===== src/rtl/fib_pkg.sv =====
// Shared constants for the Fibonacci sequencer and the ALU beside it:
// sequencer state encoding and the ALU opcodes it drives.
package fib_pkg;

  typedef enum logic [1:0] {
    ST_IDLE = 2'd0,
    ST_RUN  = 2'd1,
    ST_FIN  = 2'd2
  } fib_state_e;

  localparam logic [2:0] OP_IDLE = 3'b000;
  localparam logic [2:0] OP_ADD  = 3'b001;

  // Opcode presented to the ALU while in a given state.
  function automatic logic [2:0] opcode_for(input fib_state_e st);
    logic [2:0] op;
    case (st)
      ST_RUN:  op = OP_ADD;
      default: op = OP_IDLE;
    endcase
    return op;
  endfunction

endpackage


===== src/rtl/fib_sequencer.sv =====
// Fibonacci sequencer: steps an external ALU with ADDs, one per cycle,
// streaming F(0..N-1) with a valid strobe and index. Stops early when the
// next term would no longer fit in SIZE bits.
module fib_sequencer
  import fib_pkg::*;
#(
  parameter int SIZE  = 4,
  parameter int CNT_W = 4
) (
  input  logic             clk,
  input  logic             rst_n,
  input  logic             start,
  input  logic [CNT_W-1:0] n_terms,
  output logic [SIZE-1:0]  alu_in1,
  output logic [SIZE-1:0]  alu_in2,
  output logic [2:0]       alu_opcode,
  input  logic [SIZE-1:0]  alu_out,
  output logic             busy,
  output logic             term_valid,
  output logic [SIZE-1:0]  term,
  output logic [CNT_W-1:0] term_idx,
  output logic             done,
  output logic             overflow
);

  fib_state_e       state_q, state_d;
  logic [CNT_W-1:0] n_q, n_d;
  logic [CNT_W-1:0] idx_q, idx_d;
  logic [SIZE-1:0]  a_q, a_d;
  logic [SIZE-1:0]  b_q, b_d;
  logic             a_wrap_q, a_wrap_d;
  logic             b_wrap_q, b_wrap_d;
  logic             busy_q, busy_d;
  logic             done_q, done_d;
  logic             term_valid_q, term_valid_d;
  logic [SIZE-1:0]  term_q, term_d;
  logic [CNT_W-1:0] term_idx_q, term_idx_d;
  logic             overflow_q, overflow_d;
  logic [2:0]       opcode_q, opcode_d;
  logic             last_s;
  logic             sum_wrap_s;

  // Last requested term reached; a sum smaller than its addend means the add wrapped.
  assign last_s     = (idx_q == (n_q - CNT_W'(1)));
  assign sum_wrap_s = (alu_out < b_q);

  // Next-state, datapath update and output strobes.
  always_comb begin
    state_d      = state_q;
    n_d          = n_q;
    idx_d        = idx_q;
    a_d          = a_q;
    b_d          = b_q;
    a_wrap_d     = a_wrap_q;
    b_wrap_d     = b_wrap_q;
    busy_d       = busy_q;
    done_d       = 1'b0;
    term_valid_d = 1'b0;
    term_d       = term_q;
    term_idx_d   = term_idx_q;
    overflow_d   = overflow_q;
    case (state_q)
      ST_IDLE: begin
        if (start) begin
          n_d        = n_terms;
          a_d        = SIZE'(0);
          b_d        = SIZE'(1);
          idx_d      = CNT_W'(0);
          a_wrap_d   = 1'b0;
          b_wrap_d   = 1'b0;
          busy_d     = 1'b1;
          overflow_d = 1'b0;
          if (n_terms == CNT_W'(0)) begin
            state_d = ST_FIN;
          end else begin
            state_d = ST_RUN;
          end
        end else begin
          state_d = ST_IDLE;
        end
      end
      ST_RUN: begin
        if (a_wrap_q) begin
          // The pending term did not fit: stop without emitting it.
          overflow_d = 1'b1;
          state_d    = ST_FIN;
        end else begin
          term_d       = a_q;
          term_idx_d   = idx_q;
          term_valid_d = 1'b1;
          a_d          = b_q;
          a_wrap_d     = b_wrap_q;
          b_d          = alu_out;
          b_wrap_d     = b_wrap_q | sum_wrap_s;
          idx_d        = idx_q + CNT_W'(1);
          if (last_s) begin
            state_d = ST_FIN;
          end else begin
            state_d = ST_RUN;
          end
        end
      end
      ST_FIN: begin
        done_d  = 1'b1;
        busy_d  = 1'b0;
        state_d = ST_IDLE;
      end
      default: begin
        busy_d  = 1'b0;
        state_d = ST_IDLE;
      end
    endcase
    opcode_d = opcode_for(state_d);
  end

  // State and datapath registers with asynchronous reset.
  always_ff @(posedge clk or negedge rst_n) begin
    if (!rst_n) begin
      state_q      <= ST_IDLE;
      n_q          <= CNT_W'(0);
      idx_q        <= CNT_W'(0);
      a_q          <= SIZE'(0);
      b_q          <= SIZE'(1);
      a_wrap_q     <= 1'b0;
      b_wrap_q     <= 1'b0;
      busy_q       <= 1'b0;
      done_q       <= 1'b0;
      term_valid_q <= 1'b0;
      term_q       <= SIZE'(0);
      term_idx_q   <= CNT_W'(0);
      overflow_q   <= 1'b0;
      opcode_q     <= OP_IDLE;
    end else begin
      state_q      <= state_d;
      n_q          <= n_d;
      idx_q        <= idx_d;
      a_q          <= a_d;
      b_q          <= b_d;
      a_wrap_q     <= a_wrap_d;
      b_wrap_q     <= b_wrap_d;
      busy_q       <= busy_d;
      done_q       <= done_d;
      term_valid_q <= term_valid_d;
      term_q       <= term_d;
      term_idx_q   <= term_idx_d;
      overflow_q   <= overflow_d;
      opcode_q     <= opcode_d;
    end
  end

  assign alu_in1    = a_q;
  assign alu_in2    = b_q;
  assign alu_opcode = opcode_q;
  assign busy       = busy_q;
  assign done       = done_q;
  assign term_valid = term_valid_q;
  assign term       = term_q;
  assign term_idx   = term_idx_q;
  assign overflow   = overflow_q;

endmodule


===== config.mk =====
export PLATFORM = ihp-sg13g2
export DESIGN_NAME = fib_sequencer
export DESIGN_NICKNAME = d
export VERILOG_FILES = /design/src/rtl/fib_pkg.sv /design/src/rtl/fib_sequencer.sv
export SDC_FILE = /design/constraint.sdc
export NUM_CORES = 1
export LEC_CHECK = 0
export BUFFER_PORTS_ARGS = -buffer_cell sg13g2_buf_2
export CAP_MARGIN = 25
export CORE_MARGIN = 24
export CORE_UTILIZATION = 40
export DETAILED_ROUTE_END_ITERATION = 10
export PLACE_DENSITY = 0.66
export SYNTH_ARGS = -nofsm -noshare
export SYNTH_HDL_FRONTEND = slang
export SYNTH_SLANG_ARGS = --single-unit

===== constraint.sdc =====
create_clock -name clk -period 0.9 [get_ports clk]
set_input_delay 0.135 -clock clk [delete_from_list [all_inputs] [get_ports clk]]
set_output_delay 0.135 -clock clk [all_outputs]
set_load 0.05 [all_outputs]

==> run_results.csv, run 1 <==
group,metric,value,unit
floorplan,die_h,129.6,um
logic_synthesis,synth_comb_area_leader,"simple AND/OR/NAND/NOR gates",
routing,drt_iter0_markers,42,
routing,wirelength,4824,um
clock_tree,htree_num_levels,3,
routing,dr.pass1.iters,4,
global_route,grt_first_pass_wirelength,7668,um
worst_setup_path,cp.arrival,940,ps
worst_setup_path,path_class,"flop to flop",
global_route,grt_pass1_vias,1188,
sta,rsz0062_at_grt,"true",
sta,fanout_violations,0,
hold_path,hp-class,"input pin to flop",
worst_setup_path,cp.required,980,ps
logic_synthesis,synth_area_per_cell,19.58,um2
outcome,status,"finished clean",
cells_and_area,final_net_count,202,
worst_setup_path,slowest_delay,190,ps
clock_tree,clk_pin_slew,40,ps
place,routabilityCongestion,0.4614,
worst_setup_path,worst_r2r_endpoint,"alu_in2[0]",
clock_tree,cts_sinks,32,
worst_setup_path,crit_fanout,8,
logic_synthesis,syn-cell-area,0.002664,mm2
pwr,p_leak,0.2050,uW
cells_and_area,final_cell_mix,"buf_2, dfrbpq_1, inv_1",
cells_and_area,area_delta_synth_final,19.41,%
logic_synthesis,synthMuxAreaShare,6.813,%
sta,layout_min_cycle_time,867.8,ps
sta,worst_pin_slew,220.5,ps
logic_synthesis,yosys.cell_types.count,31,
sta,hold_viol_final,0,
routing,detail-route-antenna-nets,0,
sta,drv_slew,0,
cells_and_area,antenna_cells,0,
place,place_inst,179,
worst_setup_path,slowest_stage,"dfrbpq_1",
logic_synthesis,synthSimpleGateAreaFrac,13.63,%
sta,fin_tns_setup,0,ps
clock_tree,cts_root_buffer,"buf_4",
cells_and_area,fin_util,51.56,%
floorplan,rows,20,
floorplan,taps,0,
hold_path,whs_path_depth,2,
logic_synthesis,synth.ff_latch_count,32,
place,portBuffers,31,
pwr,p_per_area,1972,mW/mm2
worst_setup_path,end_kind,"flop",
sta,finalCritPeriodShare,96.43,%
floorplan,coreArea,0.006169,mm2
floorplan,floorplan.initialDensity,43.18,%
sta,setup_viol,0,
floorplan,die_x,129.6,um
clock_tree,cts_tree,"done",
worst_setup_path,r2r_start,"alu_opcode[0]",
routing,num_vias,1107,
worst_setup_path,worst-r2r-setup-slack,30,ps
cells_and_area,fin_cells,189,
routing,drc_errors,0,
clock_tree,cts-buffers-inserted,9,
clock_tree,clock_latency,210,ps
sta,finClkSkew,3.079,ps
sta,timing.fmax,1.152,GHz
worst_setup_path,critical_path.most_common_cell,"buf_4",
cells_and_area,final_common_cell,"buf_2",
floorplan,io_pins,34,
logic_synthesis,ys_warn_count,1,
clock_tree,clock_path_buffers,2,
cells_and_area,drive_above_1_share,29.63,%
routing,wl_per_cell,25.52,um
place,dp_hpwl,3871,um
hold_path,holdPathEnd,"alu_in2[0]",
job,drv_cap,0,
global_route,overflow,0,
clock_tree,postCtsHoldBufs,0,
hold_path,hold_start,"alu_out[0]",
pwr,peakVddDrop,0.01575,V
logic_synthesis,synth-compound-area-share,10.61,%
worst_setup_path,r2r_cells,6,
routing,via_per_inst,5.857,
global_route,grt_util_all_layers,4.060,%
sta,timing.slew.headroom,91.21,%
logic_synthesis,ys_seq_area_share,58.86,%
worst_setup_path,worstPathCellList,"buf_4, inv_1, a22oi_1, buf_4, nand2_1, o21ai_1",
worst_setup_path,critPathLaunchType,"flop",
floorplan,die_area,0.01680,mm2
logic_synthesis,synth_cells,136,
global_route,grt_max_degree,9,
logic_synthesis,synth-xor-area-share,3.270,%
global_route,antenna_found_initial,0,
[where the power goes]
group | internal (uW) | switching (uW)
sequential | 2810 | 292
clock | 364 | 297
combinational | 1010 | 1500
[cell families (layout without fill, tap and decap cells)]
family	Yosys count	in the layout
other cells	1	2
mux	10	10
compound gates	27	27
simple gates	38	38
buf+inv	22	74
xor+xnor	6	6
flops	32	32
[state kept, by name (all words and copies together) (netlist names)]
signal / flops
a_wrap_q: 1
alu_in1: 4
alu_in2: 4
alu_opcode: 1
b_wrap_q: 1
busy: 1
done: 1
idx_q: 4
n_q: 4
overflow: 1
state_q: 1
term: 4
term_idx: 4
term_valid: 1
[worst max-delay path: cells and delay by family, from the launching register on]
kind | cells | cell delay, ps
buffers and inverters | 3 | 300
AO/OA/AOI/OAI | 2 | 160
AND/OR/NAND/NOR | 1 | 90
flip-flops | 1 | 190
[how the worst max path moves through the flow]
stage | startpoint | to | slack [ps] | cells after the start
2_1_floorplan | alu_in2[1] | b_wrap_q | 20 | 4
6_report | alu_opcode[0] | alu_in2[0] | 30 | 6
4_1_cts | alu_opcode[0] | term[0] | 6 | 4
3_5_place_dp | alu_opcode[0] | term[0] | 20 | 4
5_1_grt | n_q[2] | alu_opcode[0] | -30 | 4
3_3_place_gp | n_q[2] | alu_opcode[0] | 40 | 4
[synthesized netlist by cell type]
cell       n  area, um2
nand2_1    5      36.29
xor2_1     2      29.03
nand2b_2   1      14.52
nor4_2     1      21.77
nor2b_2    1      12.70
nand2_2    1      10.89
o21ai_1    8      72.58
nand2b_1   4      36.29
a21o_1     4      50.80
nor3_1     3      27.22
dfrbpq_1  32       1568
nand3_1    1      9.072
nor2_1     9      65.32
buf_4      1      14.52
a221oi_1   1      14.52
and2_1     1      9.072
xnor2_1    4      58.06
buf_8      2      47.17
mux2_1    10      181.4
a22oi_1   10      108.5
nor2_2     1      10.89
nor4_1     4      43.55
and4_1     1      14.52
nand4_1    1      10.89
nor2b_1    3      27.22
tielo      1      7.258
a21oi_1    4      36.29
buf_1      3      21.77
nand3b_1   1      12.70
inv_2      2      14.52
inv_1     14      76.20
[what timing repair did]
| item | in CTS | in global routing |
|---|---|---|
| gates resized for setup | 0 | 6 |
| endpoints found under the hold margin | 0 | 0 |
| endpoints found under the setup margin | 0 | 13 |
| setup buffers | 0 | 1 |
[final cells by class]
type / count / area (um2)
fillers: 346 / 2988
flip-flops and latches: 32 / 1573
multi-input cells: 81 / 925.3
repair buffers: 49 / 446.3
clock buffers: 9 / 130.6
inverters: 16 / 90.72
tie cells: 2 / 14.52
[through the flow]
stage          worst slack, ps  power [uW]  cell area (um2)  hold slack (ps)
4_1_cts                  6.107        6269             3150            85.97
6_report                 32.16        6272             3181            95.33
3_5_place_dp             22.86        5597             3019            291.2
3_3_place_gp             39.71        5519             3019            281.8
2_1_floorplan            23.24        4924             2671            216.3
5_1_grt                 -31.20        6645             3181            79.77
[metal layers]
metal | routed length (um) | up-vias | global-route usage [%] | share of wire, %
Metal1 | - | 595 | - | -
Metal2 | 2767 | 506 | 10.31 | 57
Metal3 | 2037 | 6 | 6.369 | 42
Metal4 | 20 | 0 | 0 | 0.41
Metal5 | 0 | - | 0 | 0
Power figures use the tool's default switching activity.
==> run 2, diff against run 1 <==
- CORE_ASPECT_RATIO: unset -> 1.5
==> run 2 against run 1 <==
Against the previous run: total power increased by 1.4%; largest power group unchanged; final cell count grew 1.1%; critical endpoint is now alu_opcode[0]; clock-buffer cell count unchanged; design area rose by 1.1%; critical path depth down 2; largest cell class unchanged; clock power up 2%.
==> run_results.csv, run 2 (synthesis gave the netlist of run 1 again) <==
group,metric,value,unit
outcome,status,"finished clean",
routing,wl_per_cell,25.70,um
global_route,metal3_usage,6.041,%
routing,routed-wl-metal4,106,um
global_route,grt_max_degree,9,
job,drv_cap,0,
clock_tree,clock_latency,220,ps
clock_tree,clock_path_buffers,2,
hold_path,hp-class,"input pin to flop",
floorplan,floorplan.initialDensity,42.55,%
worst_setup_path,slowest_stage,"dfrbpq_2",
global_route,overflow,0,
clock_tree,postCtsHoldBufs,0,
worst_setup_path,r2r_start,"n_q[2]",
floorplan,taps,0,
floorplan,coreArea,0.006260,mm2
worst_setup_path,cp.arrival,960,ps
clock_tree,cts_tree,"done",
floorplan,die_area,0.01696,mm2
sta,timing.fmax,1.166,GHz
global_route,grt_pass1_vias,1155,
clock_tree,clk_pin_slew,40,ps
routing,drt_iter0_markers,70,
cells_and_area,fin_cells,191,
routing,num_vias,1125,
cells_and_area,final_cell_mix,"buf_2, dfrbpq_1, inv_1",
sta,rsz0062_at_grt,"true",
global_route,top_usage_layer,"Metal2",
floorplan,die_x,114.6,um
global_route,use_metal2,11.81,%
worst_setup_path,crit_fanout,3,
pwr,p_leak,0.2103,uW
place,dp_hpwl,3931,um
worst_setup_path,path_class,"flop to flop",
global_route,grt_first_pass_wirelength,7516,um
global_route,grt_use_metal4,0,%
routing,drc_errors,0,
sta,hold_viol_final,0,
place,dp_slack,4.210,ps
worst_setup_path,worstPathCellList,"xor2_1, nor2_1, a221oi_1, a21o_1",
clock_tree,cts_sinks,32,
sta,drv_slew,0,
clock_tree,cts-buffers-inserted,9,
hold_path,hold_start,"alu_out[0]",
routing,detail-route-antenna-nets,0,
pwr,peakVddDrop,0.008850,V
clock_tree,htree_num_levels,3,
sta,fanout_violations,0,
floorplan,rows,25,
place,portBuffers,31,
worst_setup_path,cp.required,1000,ps
place,routabilityCongestion,0.4849,
sta,layout_min_cycle_time,857.5,ps
cells_and_area,nFillCells,353,
cells_and_area,final_common_cell,"buf_2",
sta,timing.slew.headroom,90.81,%
floorplan,io_pins,34,
pwr,p_per_area,1976,mW/mm2
global_route,antenna_found_initial,0,
worst_setup_path,critPathLaunchType,"flop",
cells_and_area,antenna_cells,0,
sta,finalCritPeriodShare,95.28,%
routing,wl_metal3,1852,um
routing,wirelength,4908,um
worst_setup_path,crit_start,"n_q[2]",
pwr,power.total,6357,uW
global_route,grt_util_all_layers,4.311,%
worst_setup_path,slowest_delay,200,ps
sta,worst_pin_slew,230.4,ps
routing,wl_metal2,2949,um
routing,via_per_inst,5.890,
cells_and_area,final_net_count,204,
worst_setup_path,critical-path-top-delay-family,"compound AO/OA/AOI/OAI gates",
routing,dr.pass1.iters,4,
worst_setup_path,path_buf_inv,0,
cells_and_area,area_delta_synth_final,20.78,%
sta,finClkSkew,3.996,ps
sta,setup_viol,0,
sta,fin_ws,42.47,ps
clock_tree,cts_root_buffer,"buf_4",
floorplan,die_h,147.9,um
place,place_inst,178,
cells_and_area,drive_above_1_share,30.37,%
worst_setup_path,end_kind,"flop",
-- run 2: cell types whose count changed in the layout (fill, tap and decap cells not counted) --
cell,previous run,this run
inv_4,0,1
inv_2,2,1
buf_2,33,34
buf_8,1,2
-- run 2: routing by layer --
| metal | vias up | part of all wire, % |
|---|---|---|
| Metal2 | 506 | 60 |
| Metal5 | - | 0 |
| Metal3 | 21 | 38 |
| Metal1 | 598 | - |
| Metal4 | 0 | 2.2 |
-- run 2: final timing paths --
| kind | endpoint | depth (start not counted) | slack [ps] |
|---|---|---|---|
| setup reg to reg | alu_opcode[0] | 4 | 40 |
| hold / removal | alu_in2[0] | 2 | 80 |
| min in group asynchronous | term_idx[0] | 1 | 130 |
| max in group asynchronous | term_valid | 2 | 510 |
| hold reg to reg | term_idx[0] | 2 | 300 |
| setup / recovery | alu_opcode[0] | 4 | 40 |
-- run 2: power breakdown --
part | switching [uW] | internal, uW
Combinational | 1500 | 1080
Sequential | 291 | 2810
Clock | 311 | 364
-- run 2: timing repair --
action                     in CTS  in global routing
setup buffers                   0                  4
setup endpoints to repair       0                 23
gates resized for setup         0                 10
-- run 2: cell type report --
class	instances	area [um2]	area share, %
Sequential cell	32	1573	48.90
Tie cell	2	14.52	0.4512
Inverter	16	94.35	2.933
Clock buffer	9	130.6	4.061
Timing Repair Buffer	51	479.0	14.89
Multi-Input combinational cell	81	925.3	28.76
-- run 2: per-stage QoR --
stage / instance area (um2) / util [%] / TNS, ps / hold slack, ps
after floorplan: 2671 / - / 0 / 216.3
after global placement: 3021 / 48.26 / 0 / 290.2
after detailed placement: 3021 / 48.26 / 0 / 295.8
after CTS: 3152 / 50.35 / 0 / 64.92
after global routing: 3217 / 51.39 / -86.53 / 65.37
final: 3217 / 51.39 / 0 / 76.92
-- run 2: worst reg2reg max path, stage by stage, from the launching register on --
cell,delay [ps]
dfrbpq_2,200
xor2_1,140
nor2_1,60
a221oi_1,190
a21o_1,150
==> run 3, diff against run 2 <==
- REMOVE_ABC_BUFFERS: unset -> 1
==> run 3 against run 2 <==
Against the previous run: via count is 2.1% higher; total power is 0.36% higher; register-to-register slack got worse by 20 ps; critical endpoint is now idx_q[3]; first-iteration DRC count up 11%; clock-buffer cell count unchanged; clock power about the same; wire length grew 1.7%.
==> run_results.csv, run 3 (synthesis gave the netlist of run 1 again) <==
group,metric,value,unit
clock_tree,clk_pin_slew,40,ps
routing,routed-wl-metal4,54,um
worst_setup_path,worst_r2r_endpoint,"idx_q[3]",
floorplan,die_h,147.9,um
sta,worst_pin_slew,233.8,ps
sta,finalCritPeriodShare,97.98,%
global_route,grt_first_pass_wirelength,7560,um
clock_tree,cts_sinks,32,
pwr,peakVddDrop,0.01387,V
worst_setup_path,r2r_cells,4,
routing,drt_iter0_markers,78,
routing,wl_metal3,2038,um
cells_and_area,fin_util,51.80,%
sta,fanout_violations,0,
worst_setup_path,cp.arrival,980,ps
cells_and_area,area_delta_synth_final,21.73,%
cells_and_area,final_common_cell,"buf_2",
routing,detail-route-antenna-nets,0,
sta,timing.fmax,1.134,GHz
sta,setup_viol,0,
place,portBuffers,31,
cells_and_area,antenna_cells,0,
worst_setup_path,critPathLaunchType,"flop",
sta,hold_viol_final,0,
floorplan,rows,25,
outcome,status,"finished clean",
worst_setup_path,worst-r2r-setup-slack,20,ps
clock_tree,cts-buffers-inserted,9,
sta,timing.slew.headroom,90.67,%
pwr,p_leak,0.2036,uW
floorplan,die_area,0.01696,mm2
pwr,p_per_area,1968,mW/mm2
cells_and_area,drive_above_1_share,29.38,%
routing,wl_metal2,2897,um
clock_tree,postCtsHoldBufs,0,
routing,dr.pass1.iters,4,
floorplan,taps,0,
floorplan,floorplan.initialDensity,42.55,%
sta,fin_ws,18.17,ps
floorplan,coreArea,0.006260,mm2
place,dp_hpwl,3896,um
worst_setup_path,crit_start,"alu_opcode[0]",
clock_tree,cts_tree,"done",
worst_setup_path,cp.required,990,ps
worst_setup_path,crit_fanout,5,
worst_setup_path,endpoint,"idx_q[3]",
clock_tree,clock_path_buffers,2,
clock_tree,htree_num_levels,3,
floorplan,io_pins,34,
floorplan,die_x,114.6,um
clock_tree,cts_root_buffer,"buf_4",
place,dp_slack,-3.063,ps
global_route,grt_util_all_layers,4.329,%
sta,drv_slew,0,
hold_path,hp-class,"input pin to flop",
worst_setup_path,end_kind,"flop",
sta,rsz0062_at_grt,"true",
place,routabilityCongestion,0.4750,
clock_tree,clock_latency,220,ps
routing,wirelength,4990,um
global_route,grt_max_degree,9,
cells_and_area,nFillCells,371,
routing,wl_per_cell,25.72,um
sta,finClkSkew,3.726,ps
routing,via_per_inst,5.923,
worst_setup_path,path_class,"flop to flop",
worst_setup_path,r2r_start,"alu_opcode[0]",
global_route,grt_pass1_vias,1186,
routing,num_vias,1149,
cells_and_area,final_cell_mix,"buf_2, dfrbpq_1, buf_1",
sta,layout_min_cycle_time,881.8,ps
job,drv_cap,0,
global_route,antenna_found_initial,0,
routing,drc_errors,0,
global_route,overflow,0,
cells_and_area,final_net_count,207,
## run 3: changes by cell type in the layout (fill, tap and decap cells not counted)
cell      delta
buf_1        +4
buf_2        -2
buf_8        +1
dfrbpq_1     -1
dfrbpq_2     +1
nor4_1       +1
nor4_2       -1
## run 3: routing by layer
layer | vias up | GRT usage (%) | share of wire (%)
Metal1 | 604 | - | -
Metal2 | 531 | 11.34 | 58
Metal3 | 14 | 6.478 | 41
Metal4 | 0 | 0 | 1.1
Metal5 | - | 0 | 0
## run 3: cell type report
cell class                      count  area (um2)  area share, %
Timing Repair Buffer               54       513.5          15.84
Multi-Input combinational cell     81       914.5          28.20
Inverter                           16       94.35          2.910
Clock buffer                        9       130.6          4.029
Sequential cell                    32        1575          48.57
Tie cell                            2       14.52         0.4477
## run 3: worst max-delay path: stages, from the launching register on
cell and delay, ps:
dfrbpq_2 200, nor2b_2 160, nand4_1 200, xor2_1 140
nor2_1 60
## run 3: how the worst min path moves through the flow
stage,startpoint,end,cells past startpoint
2_1_floorplan,alu_out[0],alu_in2[0],1
5_1_grt,alu_out[0],alu_in2[0],2
3_3_place_gp,alu_in1[0],alu_in1[0],2
4_1_cts,alu_out[0],alu_in2[0],2
3_5_place_dp,alu_out[0],alu_in2[0],2
6_report,alu_out[0],alu_in2[0],2
## run 3: power breakdown
group | switching, uW | total [uW] | internal [uW]
registers | 284 | 3100 | 2820
clock network | 312 | 677 | 364
logic | 1520 | 2600 | 1080
total | 2120 | 6380 | 4260
## run 3: per-stage QoR
step | area (um2) | instances | total power [uW] | setup TNS [ps] | hold WS (ps)
global placement | 3034 | 181 | 5519 | 0 | 284.1
CTS | 3166 | 190 | 6269 | 0 | 64.64
finish | 3242 | 194 | 6380 | 0 | 72.80
global route | 3242 | 194 | 6721 | -85.72 | 60.60
detailed placement | 3034 | 181 | 5584 | -3.063 | 296.3
floorplan | 2587 | 131 | 4746 | -4130 | 216.6
## run 3: timing repair
action	CTS	global route
gates resized for setup	1	10
setup buffers	0	4
setup endpoints to repair	1	18
pin swaps	1	7
